### config.mk
export PLATFORM = ihp-sg13g2
export DESIGN_NAME = control_ventana_filtro
export DESIGN_NICKNAME = d
export VERILOG_FILES = /design/src/rtl/control_ventana_filtro.sv
export SDC_FILE = /design/constraint.sdc
export NUM_CORES = 1
export LEC_CHECK = 0
export BUFFER_PORTS_ARGS = -buffer_cell sg13g2_buf_4
export CAP_MARGIN = 30
export CORE_MARGIN = 24
export CORE_UTILIZATION = 57
export CTS_CLUSTER_SIZE = 5
export DETAILED_ROUTE_END_ITERATION = 8
export HOLD_SLACK_MARGIN = 0.1
export PLACE_DENSITY = 0.92
export SLEW_MARGIN = 20
export SYNTH_ARGS = -nofsm -noshare
export SYNTH_HDL_FRONTEND = slang
export SYNTH_SLANG_ARGS = --single-unit
export TNS_END_PERCENT = 50
### constraint.sdc
create_clock -name clk -period 1.7 [get_ports clk]
set_input_delay 0.425 -clock clk [delete_from_list [all_inputs] [get_ports clk]]
set_output_delay 0.425 -clock clk [all_outputs]
set_load 0.1 [all_outputs]
### src/rtl/control_ventana_filtro.sv
// Sequencer for one ventana_pixeles pass over a frame with a 3x3 or 5x5 mask.
// Paces window consumption against the result FIFO and tracks window position.
module control_ventana_filtro #(
  parameter int ANCHO_BITS = 10
) (
  input  logic                  clk,
  input  logic                  reset,
  input  logic                  iniciar_proceso,
  input  logic [ANCHO_BITS-1:0] ancho_imagen,
  input  logic [ANCHO_BITS-1:0] alto_imagen,
  input  logic [2:0]            tamano_mascara,
  input  logic                  ventana_valida,
  input  logic                  salida_llena,
  output logic                  iniciar_ventana,
  output logic [2:0]            tamano_mascara_out,
  output logic [2:0]            cantidad_buffers,
  output logic                  siguiente_ventana,
  output logic                  escribir_resultado,
  output logic [ANCHO_BITS-1:0] columna,
  output logic [ANCHO_BITS-1:0] fila,
  output logic                  ocupado,
  output logic                  terminado,
  output logic                  error_config
);

  typedef enum logic [2:0] {
    REPOSO,
    ARRANQUE,
    ESPERA,
    CONSUMO,
    FIN
  } estado_t;

  estado_t estado;

  // Last valid window index per axis (window count minus one).
  logic [ANCHO_BITS-1:0] ultima_col;
  logic [ANCHO_BITS-1:0] ultima_fila;
  logic [ANCHO_BITS-1:0] mascara_ext;
  logic                  mascara_ok;
  logic                  config_ok;
  logic                  acepta;
  logic                  ultima;

  assign mascara_ext = {{(ANCHO_BITS-3){1'b0}}, tamano_mascara};
  assign mascara_ok  = (tamano_mascara == 3'd3) || (tamano_mascara == 3'd5);
  assign config_ok   = mascara_ok &&
                       (ancho_imagen >= mascara_ext) &&
                       (alto_imagen >= mascara_ext);

  assign acepta = (estado == ESPERA) && ventana_valida && !salida_llena;
  assign ultima = (columna == ultima_col) && (fila == ultima_fila);

  assign escribir_resultado = acepta;
  assign siguiente_ventana  = acepta;

  always_ff @(posedge clk) begin
    if (reset) begin
      estado             <= REPOSO;
      iniciar_ventana    <= 1'b0;
      tamano_mascara_out <= '0;
      cantidad_buffers   <= '0;
      columna            <= '0;
      fila               <= '0;
      ocupado            <= 1'b0;
      terminado          <= 1'b0;
      error_config       <= 1'b0;
      ultima_col         <= '0;
      ultima_fila        <= '0;
    end else begin
      iniciar_ventana <= 1'b0;
      terminado       <= 1'b0;
      unique case (estado)
        REPOSO: begin
          if (iniciar_proceso) begin
            if (config_ok) begin
              error_config       <= 1'b0;
              tamano_mascara_out <= tamano_mascara;
              cantidad_buffers   <= tamano_mascara - 3'd1;
              ultima_col         <= ancho_imagen - mascara_ext;
              ultima_fila        <= alto_imagen - mascara_ext;
              columna            <= '0;
              fila               <= '0;
              iniciar_ventana    <= 1'b1;
              ocupado            <= 1'b1;
              estado             <= ARRANQUE;
            end else begin
              error_config <= 1'b1;
            end
          end
        end
        ARRANQUE: estado <= ESPERA;
        ESPERA: begin
          if (acepta) begin
            if (ultima) begin
              terminado <= 1'b1;
              estado    <= FIN;
            end else begin
              estado <= CONSUMO;
              if (columna == ultima_col) begin
                columna <= '0;
                fila    <= fila + 1'b1;
              end else begin
                columna <= columna + 1'b1;
              end
            end
          end
        end
        // Blanking cycle: the consumed window's valid may still be high.
        CONSUMO: estado <= ESPERA;
        FIN: begin
          ocupado <= 1'b0;
          estado  <= REPOSO;
        end
        default: estado <= REPOSO;
      endcase
    end
  end

endmodule

### ihp-sg13g2_excerpts/config.mk
# Some lines of ihp-sg13g2/config.mk
# A value set with ?= is a default, which the design's own settings replace.
export DONT_USE_CELLS += \
sg13g2_lgcp_1 \
sg13g2_sighold \
sg13g2_slgcp_1 \
sg13g2_dfrbp_2
export IO_PLACER_V ?= Metal2
export IO_PLACER_H ?= Metal3
export MIN_ROUTING_LAYER    ?= Metal2
export MAX_ROUTING_LAYER    ?= Metal5
### ihp-sg13g2_excerpts/tech.lef
# Some lines of ihp-sg13g2/lef/sg13g2_tech.lef
LAYER Metal2
  TYPE ROUTING ;
  DIRECTION VERTICAL ;
  PITCH 0.48 ;
  WIDTH 0.20 ;
END Metal2
LAYER Metal3
  TYPE ROUTING ;
  DIRECTION HORIZONTAL ;
  PITCH 0.42 ;
  WIDTH 0.20 ;
END Metal3
LAYER Metal4
  TYPE ROUTING ;
  DIRECTION VERTICAL ;
  PITCH 0.48 ;
  WIDTH 0.20 ;
END Metal4
LAYER Metal5
  TYPE ROUTING ;
  DIRECTION HORIZONTAL ;
  PITCH 0.42 ;
  WIDTH 0.20 ;
END Metal5
# Some lines of ihp-sg13g2/lef/sg13g2_stdcell.lef
SITE CoreSite
  CLASS CORE ;
  SIZE 0.48 BY 3.78 ;
END CoreSite
### ihp-sg13g2_excerpts/setRC.tcl
# Some lines of ihp-sg13g2/setRC.tcl
# Resistance in kohm and capacitance in pF, per um of wire. Final timing uses extracted values instead.
set_layer_rc -layer Metal2 -resistance 2.53519E-03 -capacitance 1.69121E-04
set_layer_rc -layer Metal3 -resistance 1.54329E-03 -capacitance 1.82832E-04
set_layer_rc -layer Metal4 -resistance 6.31424E-04 -capacitance 1.66454E-04
set_layer_rc -layer Metal5 -resistance 6.84051E-04 -capacitance 8.57431E-05
set_wire_rc -signal -resistance 2.07259E-03 -capacitance 1.73072E-04
set_wire_rc -clock -resistance 2.48603E-03 -capacitance 1.44812E-04
### ihp-sg13g2_excerpts/cells.lib
/* An excerpt, not the whole library; the values are those that the flow read. Cells: for some kinds
   of gate, the type with the most total area after synthesis of the first run. Some cells of the
   worst setup path after synthesis of the first run are included. Some of that path's arcs have
   their delay table, in full. The other tables are samples, cut to their first index points.
   Everything else is left out. */
/* ihp-sg13g2/lib/sg13g2_stdcell_typ_1p20V_25C.lib */
library (sg13g2_stdcell_typ_1p20V_25C) {
  delay_model : table_lookup;
  capacitive_load_unit (1,pf);
  leakage_power_unit : "1pW";
  time_unit : "1ns";
  voltage_unit : "1V";
  nom_temperature : 25;
  nom_voltage : 1.2;
  operating_conditions (sg13g2_stdcell_typ_1p20V_25C) {
    process : 1;
    temperature : 25;
    voltage : 1.2;
  }
  lu_table_template (TIMING_DELAY_7x7ds1) {
    variable_1 : input_net_transition;
    variable_2 : total_output_net_capacitance;
  }
  power_lut_template (passive_POWER_7x1ds1) {
    variable_1 : input_transition_time;
  }
  cell (sg13g2_dfrbpq_1) {
    area : 48.9888;
    cell_leakage_power : 510.516;
    pin (Q) {
      direction : "output";
      function : "IQ";
      timing () {
        related_pin : "CLK";
        timing_sense : non_unate;
        timing_type : rising_edge;
        cell_fall (TIMING_DELAY_7x7ds1) {
          index_1 ("0.0186, 0.0966, 0.174, 0.3294, 0.6408, 1.263, 2.5074");
          index_2 ("0.001, 0.0234, 0.039, 0.0648, 0.108, 0.18, 0.3");
          values ( \
            "0.154285, 0.209118, 0.243731, 0.300859, 0.396453, 0.555453, 0.820278", \
            "0.191894, 0.246853, 0.281603, 0.338701, 0.434144, 0.593605, 0.857955", \
            "0.217177, 0.272107, 0.306819, 0.363899, 0.459339, 0.618299, 0.883161", \
            "0.253708, 0.308658, 0.343414, 0.400468, 0.495945, 0.654813, 0.919667", \
            "0.304544, 0.359502, 0.394272, 0.451322, 0.546755, 0.705678, 0.97054", \
            "0.373717, 0.428682, 0.463415, 0.520528, 0.615938, 0.774976, 1.03977", \
            "0.460282, 0.51517, 0.549932, 0.607023, 0.702482, 0.861511, 1.12629" \
          );
        }
      }
    }
    pin (CLK) {
      direction : "input";
      capacitance : 0.00276968;
      rise_capacitance : 0.00296935;
      fall_capacitance : 0.00253673;
      internal_power () {
        rise_power (passive_POWER_7x1ds1) {
          index_1 ("0.0186, 0.0966");
          values ( \
            "0.0110468, 0.0106605" \
          );
        }
      }
    }
    pin (D) {
      direction : "input";
      capacitance : 0.00141962;
      rise_capacitance : 0.00140953;
      fall_capacitance : 0.00142972;
    }
    pin (RESET_B) {
      direction : "input";
      capacitance : 0.00508666;
      rise_capacitance : 0.00509659;
      fall_capacitance : 0.00507838;
    }
    ff (IQ,IQN) {
      clear : "RESET_B'";
      clocked_on : "CLK";
      next_state : "D";
    }
  }
  cell (sg13g2_nor2_1) {
    area : 7.2576;
    pin (Y) {
      direction : "output";
      function : "!(A+B)";
      timing () {
        related_pin : "A";
        timing_sense : negative_unate;
        timing_type : combinational;
        cell_rise (TIMING_DELAY_7x7ds1) {
          index_1 ("0.0186, 0.0966, 0.174, 0.3294, 0.6408, 1.263, 2.5074");
          index_2 ("0.001, 0.0234, 0.039, 0.0648, 0.108, 0.18, 0.3");
          values ( \
            "0.0419479, 0.172917, 0.262696, 0.410879, 0.65908, 1.07259, 1.76256", \
            "0.0656106, 0.20404, 0.294121, 0.442904, 0.691418, 1.10509, 1.79543", \
            "0.078468, 0.231196, 0.322426, 0.471306, 0.720053, 1.13415, 1.82326", \
            "0.0942048, 0.278964, 0.376611, 0.528871, 0.778382, 1.19248, 1.88214", \
            "0.113173, 0.354733, 0.468592, 0.635964, 0.89528, 1.31255, 2.0027", \
            "0.138483, 0.462657, 0.607311, 0.806095, 1.09842, 1.54006, 2.23976", \
            "0.171975, 0.607649, 0.801928, 1.06065, 1.41535, 1.92632, 2.68189" \
          );
        }
      }
    }
    pin (A) {
      direction : "input";
      capacitance : 0.00304068;
      rise_capacitance : 0.00301218;
      fall_capacitance : 0.00306918;
    }
    pin (B) {
      direction : "input";
      capacitance : 0.00291906;
      rise_capacitance : 0.00299277;
      fall_capacitance : 0.00284534;
    }
  }
  cell (sg13g2_nor3_1) {
    area : 9.072;
    cell_leakage_power : 95.0841;
    pin (Y) {
      direction : "output";
      function : "!(A+B+C)";
    }
    pin (A) {
      direction : "input";
      capacitance : 0.00301098;
      rise_capacitance : 0.00297013;
      fall_capacitance : 0.00305182;
    }
    pin (B) {
      direction : "input";
      capacitance : 0.00302226;
      rise_capacitance : 0.00301265;
      fall_capacitance : 0.00303188;
    }
    pin (C) {
      direction : "input";
      capacitance : 0.00289876;
      rise_capacitance : 0.00297618;
      fall_capacitance : 0.00282134;
    }
  }
  cell (sg13g2_xnor2_1) {
    area : 14.5152;
    cell_leakage_power : 194.767;
    pin (Y) {
      direction : "output";
      function : "!(A^B)";
    }
    pin (A) {
      direction : "input";
      capacitance : 0.00562179;
      rise_capacitance : 0.00565498;
      fall_capacitance : 0.0055886;
    }
    pin (B) {
      direction : "input";
      capacitance : 0.00508831;
      rise_capacitance : 0.00510961;
      fall_capacitance : 0.00506701;
    }
  }
}
Word level (Yosys, flattened, before mapping). Cells that the tools add are included. W data, S select, Z words.

Register bits: 53. Bits in latches: 0. RAM bits: 0. ROM bits: 0. Logic and storage cells: 75. Memories: 0.

$add $sub $neg: 5. $mul: 0. Divide/modulo/power cells: 0. Magnitude comparators: 2. Equal/unequal tests: 13. Shift operators: 0. Multiplexer cells: 21. Bitwise logic cells: 4. Reductions and logical operators: 19.

Operators with widths (number): $mux W10 (8); $pmux W10 S2 (2); $add A10 B1 Y10 const B (2); $eq A10 B10 Y1 (2); $ge A10 B3 Y1 (2); $sub A10 B3 Y10 (2); $mux W3 (4); $eq A3 B2 Y1 const B (3); $pmux W3 S3 (1); $reduce_and A3 Y1 (3); $ne A2 B2 Y1 const B (4); $eq A3 B3 Y1 const B (2); $reduce_and A6 Y1 (1); $reduce_or A3 Y1 (2); $logic_and A1 B1 Y1 (5); $mux W1 (5); $reduce_and A5 Y1 (1); $not A1 Y1 (4); $reduce_bool A2 Y1 (2); $eq A3 B1 Y1 const B (1); $logic_not A3 Y1 (1); $sub A3 B1 Y3 const B (1); $ne A2 B1 Y1 const B (1); $pmux W1 S2 (1); other kinds (4) (4).

Longest topological paths before layout. Gate-level depths: netlist of the first run.

Word-level depth: 7. Gate-level depth with buffers: 9. Gate-level depth less buffers: 7.

Worst setup path before layout of the first run. No wires, ideal clock.

Path kind: flip-flop to output port. From: reg estado[0]. To: out siguiente_ventana. Data arrival time: 1.398 ns. Slack: -0.123 ns. Stages on the path, launching flop included: 6. Buffers on the path: 2. Cell sequence: dfrbpq_1 nor2_1 and2_1 buf_1 and2_1 buf_1.

Longest elaborated chain between the ends: 3.

Ends and longest elaborated chain: from (decl) (line 34) `estado_t estado;`; from (signal assigned) (line 59) `estado <= REPOSO;`; from (signal assigned) (line 86) `estado <= ARRANQUE;`; from (signal assigned) (line 92) `ARRANQUE: estado <= ESPERA;`; $eq A3 B2 Y1 (line 51) `assign acepta = (estado == ESPERA) && ventana_valida && !salida_llena;`; $logic_and A1 B1 Y1 (2 in series) (line 51); to (decl) (line 17) `output logic siguiente_ventana,`.

No other way between the ends.

Final worst setup path of the first run.
From: in ancho_imagen[4]. To: reg columna[9].

Longest elaborated chain between the ends: 5.

Ends and longest elaborated chain: from (decl) (line 9) `input logic [ANCHO_BITS-1:0] ancho_imagen,`; $ge A10 B3 Y1 (line 48) `(ancho_imagen >= mascara_ext) &&`; $logic_and A1 B1 Y1 (line 47) `assign config_ok = mascara_ok &&`; $logic_and A1 B1 Y1 (line 48); $ne A2 B2 Y1 (no source line); $reduce_and A5 Y1 (no source line); to (signal assigned) (line 104) `columna <= columna + 1'b1;`; to (decl) (line 19) `output logic [ANCHO_BITS-1:0] columna,`.

No other way between the ends. A chain may end at the register's enable or synchronous reset.

Use of the excerpt's cells after synthesis of the first run.
Instances and area: dfrbpq_1 (number 53, area of all instances 2596.4 sq um); nor3_1 (number 38, area of all instances 344.7 sq um); xnor2_1 (number 23, area of all instances 333.8 sq um); nor2_1 (number 29, area of all instances 210.5 sq um); types not in the excerpt (26) (number 238, area of all instances 2242.6 sq um); total (number 381, area of all instances 5728.0 sq um).

Worst setup path after synthesis of the first run, arc by arc. No wires, ideal clock.

Path kind: flip-flop to output port. Clock arrival at the launching flip-flop: 0.0000 ns.

Arcs: dfrbpq_1 (timing arc CLK -> Q, edge in and out rise -> fall, input transition 0.0000 ns, fanout 4, output load 0.0120 pF, cell delay 0.1722 ns); nor2_1 (timing arc A -> Y, edge in and out fall -> rise, input transition 0.0460 ns, fanout 4, output load 0.0115 pF, cell delay 0.1131 ns); and2_1 (timing arc B -> X, edge in and out rise -> rise, input transition 0.1153 ns, fanout 1, output load 0.0023 pF, cell delay 0.1109 ns); buf_1 (timing arc A -> X, edge in and out rise -> rise, input transition 0.0273 ns, fanout 10, output load 0.0292 pF, cell delay 0.1352 ns); and2_1 (timing arc B -> X, edge in and out rise -> rise, input transition 0.1269 ns, fanout 6, output load 0.1136 pF, cell delay 0.4308 ns); buf_1 (timing arc A -> X, edge in and out rise -> rise, input transition 0.4675 ns, fanout 1, output load 0.1000 pF, cell delay 0.4358 ns).

Data arrival time: 1.3980 ns. Required time: 1.2750 ns. Slack: -0.1230 ns.

==> results of run 1 <==
[cells in the final DEF (no fill, tap or decap), types with 6 or more instances in the layout]
master           Yosys  layout
sg13g2_a21o_1       10      10
sg13g2_a21oi_1      36      36
sg13g2_and2_1       10       9
sg13g2_buf_1        14      34
sg13g2_buf_2         4       6
sg13g2_buf_4         0      69
sg13g2_dfrbpq_1     53      48
sg13g2_inv_1         8      11
sg13g2_nand2_1      41      41
sg13g2_nand2b_1     11      11
sg13g2_nand3_1       7       7
sg13g2_nand4_1       8       8
sg13g2_nor2_1       29      29
sg13g2_nor2b_1      26      26
sg13g2_nor3_1       38      38
sg13g2_o21ai_1      21      21
sg13g2_or2_1         6       6
sg13g2_or3_1         6       6
sg13g2_tiehi         1      53
sg13g2_xnor2_1      23      23
[flip-flops by register name, indices dropped and copies added, names as in the netlist]
name / flops
cantidad_buffers: 3
columna: 10
error_config: 1
estado: 3
fila: 10
iniciar_ventana: 1
ocupado: 1
tamano_mascara_out: 3
terminado: 1
ultima_col: 10
ultima_fila: 10
[final cells by class]
type / count / area (µm²)
sequential: 53 / 2610
inverter: 8 / 43.5
tie: 53 / 385
multi-input combinational: 301 / 2940
timing repair buffer: 98 / 1190
clock inverter: 3 / 16.3
clock buffer: 13 / 160
fill: 407 / 2090
[through the flow]
stage	total power (µW)	setup slack [ns]
finish	2580	0.0646
global route	2670	-0.0143
CTS	2590	0.112
detailed placement	2100	-0.0740
global placement	2080	-0.0115
floorplan	1980	0.000348
[synth_stat cells (2+ instances only)]
cell type,count,area share
sg13g2_a21o_1,10,0.022
sg13g2_a21oi_1,36,0.057
sg13g2_a221oi_1,2,0.0051
sg13g2_and2_1,10,0.016
sg13g2_and3_1,5,0.011
sg13g2_and4_1,2,0.0051
sg13g2_buf_1,14,0.018
sg13g2_buf_2,4,0.0063
sg13g2_dfrbpq_1,53,0.45
sg13g2_inv_1,8,0.0076
sg13g2_nand2_1,41,0.052
sg13g2_nand2b_1,11,0.017
sg13g2_nand3_1,7,0.011
sg13g2_nand3b_1,2,0.0044
sg13g2_nand4_1,8,0.015
sg13g2_nor2_1,29,0.037
sg13g2_nor2b_1,26,0.041
sg13g2_nor3_1,38,0.060
sg13g2_nor4_1,5,0.0095
sg13g2_nor4_2,2,0.0076
sg13g2_o21ai_1,21,0.033
sg13g2_or2_1,6,0.0095
sg13g2_or3_1,6,0.013
sg13g2_or4_1,3,0.0076
sg13g2_xnor2_1,23,0.058
sg13g2_xor2_1,5,0.013
[power by group through the flow]
| stage | Clock, µW | Sequential [µW] | Combinational, µW |
|---|---|---|---|
| final | 501 | 1740 | 336 |
| after global routing | 563 | 1740 | 367 |
| after CTS | 515 | 1740 | 331 |
| after detailed placement | 0 | 1770 | 329 |
| after global placement | 0 | 1770 | 315 |
| after floorplan | 0 | 1800 | 180 |
[path summary, 6_finish.rpt]
| check | cells past startpoint | from | end |
|---|---|---|---|
| worst min-delay path | 1 | cantidad_buffers[0]$_SDFFE_PP0P_ | cantidad_buffers[0]$_SDFFE_PP0P_ |
| worst min register to register | 1 | cantidad_buffers[0]$_SDFFE_PP0P_ | cantidad_buffers[0]$_SDFFE_PP0P_ |
| worst max register to register | 9 | columna[4]$_SDFFE_PP0P_ | fila[1]$_SDFFE_PP0P_ |
| worst max-delay path | 9 | ancho_imagen[4] | columna[9]$_SDFFE_PP0P_ |
[cells by family (layout without fill, tap and decap cells)]
family	after synthesis	after routing
other	1	53
muxes	1	1
DFF	53	53
buffers and inverters	26	122
and+or+nand+nor	201	201
AOI/OAI and AO/OA	71	71
xor gates and xnor gates	28	28
[per-layer routing]
layer	share of wire	GRT usage
Metal5	0	0
Metal4	0.042	0
Metal3	0.43	0.117
Metal2	0.53	0.200
==> out/metrics.cfg, run 1 <==
[floorplanning]
die_height_um=148
floorplan.die.width_um=148
design.die.area_um2=22000
floorplan_core_area_um2=9430
num_tap_cells=0
ioPinCount=60
core.rowCount=25
start_util=0.607

[timing]
clock.fmax_mhz=611
fanout_violations=0
hold_viol_final=0
rsz_0062_raised_after_global_routing=true
maxSlewViolCount=0
setup_violations=0
final_period_minus_worst_setup_slack_ns=1.64
least_margin_pin_slew_ns=0.321
rel_slew_slack=0.872
final.period_utilization=0.962
finalHoldWorstSlack_ns=0.292
clock-skew-final_ns=0.0103
fin_setup_tns_ns=0

[synth]
synth_compound_area_frac=0.122
synth_simple_gate_area_share=0.318
synth.area.mux_share=0.00317
synth-xor-area-share=0.0710
fraction_of_the_yosys_area_taken_by_sequential_cells=0.453
yosys_most_used_dff=sg13g2_dfrbpq_1
synth.cell_area_um2=5730
number_of_synthesis_warnings=1
syn_avg_cell_area_um2=15.0
synthesis.instances=381
synth_comb_area_leader=simple AND/OR/NAND/NOR gates
yosys_register_bits=53
ys_types=30

[worst_setup_path]
crit_type=primary input to flop
critical_path_arrival_ns=1.74
critPathMostFrequentCell=sg13g2_buf_4
slowest_stage=sg13g2_nor4_1
cp_max_fo=8
max_stage_delay_ns=0.28
family_of_cells_with_the_greatest_summed_delay_on_the_critical_path=simple AND/OR/NAND/NOR gates
timing.critical_path.cells=buf_4, or4_1, or3_1, nor4_1, a221oi_1, nand2_1, buf_4, o21ai_1, a21oi_1
rrSetupSlack_ns=0.14
crit_required_ns=1.80
startpoint_type=primary input
worstSetupEndpointType=flop
critical_path.n_buffers_inverters=2

[detailed_routing]
wl_per_cell_um=22.7
detail_route.drc_violations=0
metal3_wirelength_um=5150
metal2_length_um=6320
postRouteAntennaNets=0
postRouteWirelength_um=12000
drt-vias-per-instance=5.80
dr.pass1.iters=4
routed_length_on_metal4_um=506
violation_count_after_the_first_detailed_route_iteration=250
total_via_count_in_the_routed_design=3068

[placement]
dpl_cell_area_um2=7170
gp_routability_congestion=0.530
placement.io_buffers=59
place.detailed.instances=513
place.detailed.hpwl_um=9720

[clock_tree]
clockRootBuffer=sg13g2_buf_4
tritoncts_clock_tree=done
ctsHoldBuffers=0
insertion_delay_ns=0.24
htree_num_levels=3
clkSlewWorstSetupHoldPaths_ns=0.05
clock_tree.buffer_depth=2
cts.repair.resized=0
cts.sink_count=53
tritoncts.num_buffers=9
post-cts-setup-buffer-count=0

[global_route]
grt_overflow=0
first_pass_grt_wire_length_um=19200
grt_max_degree=9
antenna_found_initial=0
grt_pass1_vias=3057
grt_usage=0.0768

[power_and_ir_drop]
pwr_density_cell_nw_per_um2=352
power_frac_comb=0.130
p_leak_uw=0.176
power_switching_share=0.190
seq_power_share=0.676
clockPowerShare=0.194
vdd_drop_max_uv=5180
total_switching_power_uw=490
intPower_uw=2090

[cells_and_area]
final_cells=529
layout-drive-gt1-share=0.163
synthToLayoutAreaGrowth_pct=28.2
antenna-diode-count=0
final_util=0.778
finish.instance_area_um2=7340
nNetsFinal=552

[outcome]
run_status=completed

[flow_run]
drv_cap=0

[worst_hold_path]
worst_hold_path_type=flop to flop

No activity file was read; power rests on OpenSTA's default activity.
==> inputs of run 2 (changes only) <==
==> constraint.sdc (replaced) <==
create_clock -name clk -period 1.6 [get_ports clk]
set_input_delay 0.4 -clock clk [delete_from_list [all_inputs] [get_ports clk]]
set_output_delay 0.4 -clock clk [all_outputs]
set_load 0.1 [all_outputs]
==> out/metrics.cfg, run 2 (synthesized netlist as in run 1, its figures left out) <==
[worst_setup_path]
max_stage_delay_ns=0.26
critical_path_arrival_ns=1.67
crit_type=primary input to flop
cp_max_fo=8
rrSetupSlack_ns=0.11
worstSetupEndpointType=flop
crit_required_ns=1.72
slowest_stage=sg13g2_nor4_1
timing.critical_path.cells=buf_4, or4_1, or3_1, nor4_1, and2_1, nor4_2, buf_2, a21oi_1, a21o_1
startpoint_type=primary input
critical_path.n_buffers_inverters=2
family_of_cells_with_the_greatest_summed_delay_on_the_critical_path=simple AND/OR/NAND/NOR gates

[clock_tree]
clock_tree.buffer_depth=2
tritoncts_clock_tree=done
clkSlewWorstSetupHoldPaths_ns=0.05
htree_num_levels=3
clockRootBuffer=sg13g2_buf_4
ctsHoldBuffers=0
insertion_delay_ns=0.24
tritoncts.num_buffers=9
cts.sink_count=53

[detailed_routing]
metal2_length_um=6610
postRouteAntennaNets=0
dr.pass1.iters=4
drt-vias-per-instance=5.72
detail_route.drc_violations=0
wl_per_cell_um=22.9
routed_length_on_metal4_um=529
violation_count_after_the_first_detailed_route_iteration=296
postRouteWirelength_um=12400
metal3_wirelength_um=5230
total_via_count_in_the_routed_design=3101

[timing]
fanout_violations=0
maxSlewViolCount=0
hold_viol_final=0
final_period_minus_worst_setup_slack_ns=1.55
clock-skew-final_ns=0.00852
final.period_utilization=0.970
setup_violations=0
least_margin_pin_slew_ns=0.321
clock.fmax_mhz=644
rel_slew_slack=0.872
timing.final.ws_setup_ns=0.0476
rsz_0062_raised_after_global_routing=true

[placement]
pre_cts_slack_ns=-0.115
place.detailed.instances=526
place.detailed.hpwl_um=9920
gp_routability_congestion=0.510
placement.io_buffers=59

[global_route]
grt_max_degree=9
grt_overflow=0
grt_usage=0.0799
grt_pass1_vias=3129
first_pass_grt_wire_length_um=19900
antenna_found_initial=0

[flow_run]
drv_cap=0

[power_and_ir_drop]
vdd_drop_max_uv=2650
pwr_density_cell_nw_per_um2=370
p_leak_uw=0.172

[cells_and_area]
final.fill_count=391
layout-drive-gt1-share=0.175
synthToLayoutAreaGrowth_pct=30.4
antenna-diode-count=0
nNetsFinal=565
mostFrequentLayoutCell=sg13g2_buf_4
final_cells=542
final_util=0.792
layout_common_cells=sg13g2_buf_4, sg13g2_tiehi, sg13g2_dfrbpq_1, sg13g2_buf_1, sg13g2_nand2_1

[outcome]
run_status=completed

[floorplanning]
floorplan_core_area_um2=9430
ioPinCount=60
die_height_um=148
core.rowCount=25
design.die.area_um2=22000
num_tap_cells=0
start_util=0.607
floorplan.die.width_um=148

[worst_hold_path]
worst_hold_path_type=flop to flop

[run 2: cell type report]
type                    instances  area (µm²)  area share
clock buffers                  13         160      0.0214
flip-flops and latches         53        2610       0.349
tie cells                      53         385      0.0515
multi-input cells             301        2950       0.395
clock inverters                 3        16.3     0.00219
repair buffers                111        1310       0.175
inverters                       8        43.5     0.00583
[run 2: repair_timing]
item                                    4_1_cts  5_1_grt
resized for setup                             0        2
setup buffers                                 0        0
endpoints found under the setup margin        0        9
[run 2: report_power, final]
group	total (µW)	switching, µW	internal [µW]
clock network	541	299	241
registers	1850	18.5	1840
logic	371	217	155
total	2770	534	2230
[run 2: routing by layer]
| metal | global-route usage | vias up | part of all wire |
|---|---|---|---|
| Metal1 | - | 1616 | - |
| Metal2 | 0.211 | 1393 | 0.53 |
| Metal3 | 0.117 | 90 | 0.42 |
| Metal4 | 0.00273 | 2 | 0.043 |
| Metal5 | 0 | - | 0.0019 |
[run 2: path summary, 6_finish.rpt]
| kind | cells past startpoint | endpoint | start |
|---|---|---|---|
| setup reg to reg | 8 | columna[8]$_SDFFE_PP0P_ | columna[2]$_SDFFE_PP0P_ |
| hold reg to reg | 1 | cantidad_buffers[0]$_SDFFE_PP0P_ | cantidad_buffers[0]$_SDFFE_PP0P_ |
| hold / removal | 1 | cantidad_buffers[0]$_SDFFE_PP0P_ | cantidad_buffers[0]$_SDFFE_PP0P_ |
| setup / recovery | 9 | fila[8]$_SDFFE_PP0P_ | ancho_imagen[4] |
[run 2: metrics by stage]
step / power, µW / TNS [ns] / instance area, µm² / hold WS (ns)
floorplan: 2100 / -0.0151 / 6120 / 0.262
global placement: 2230 / -1.44 / 7290 / 0.275
detailed placement: 2240 / -3.56 / 7290 / 0.276
CTS: 2770 / 0 / 7470 / 0.292
global route: 2860 / -0.00119 / 7470 / 0.290
finish: 2770 / 0 / 7470 / 0.290
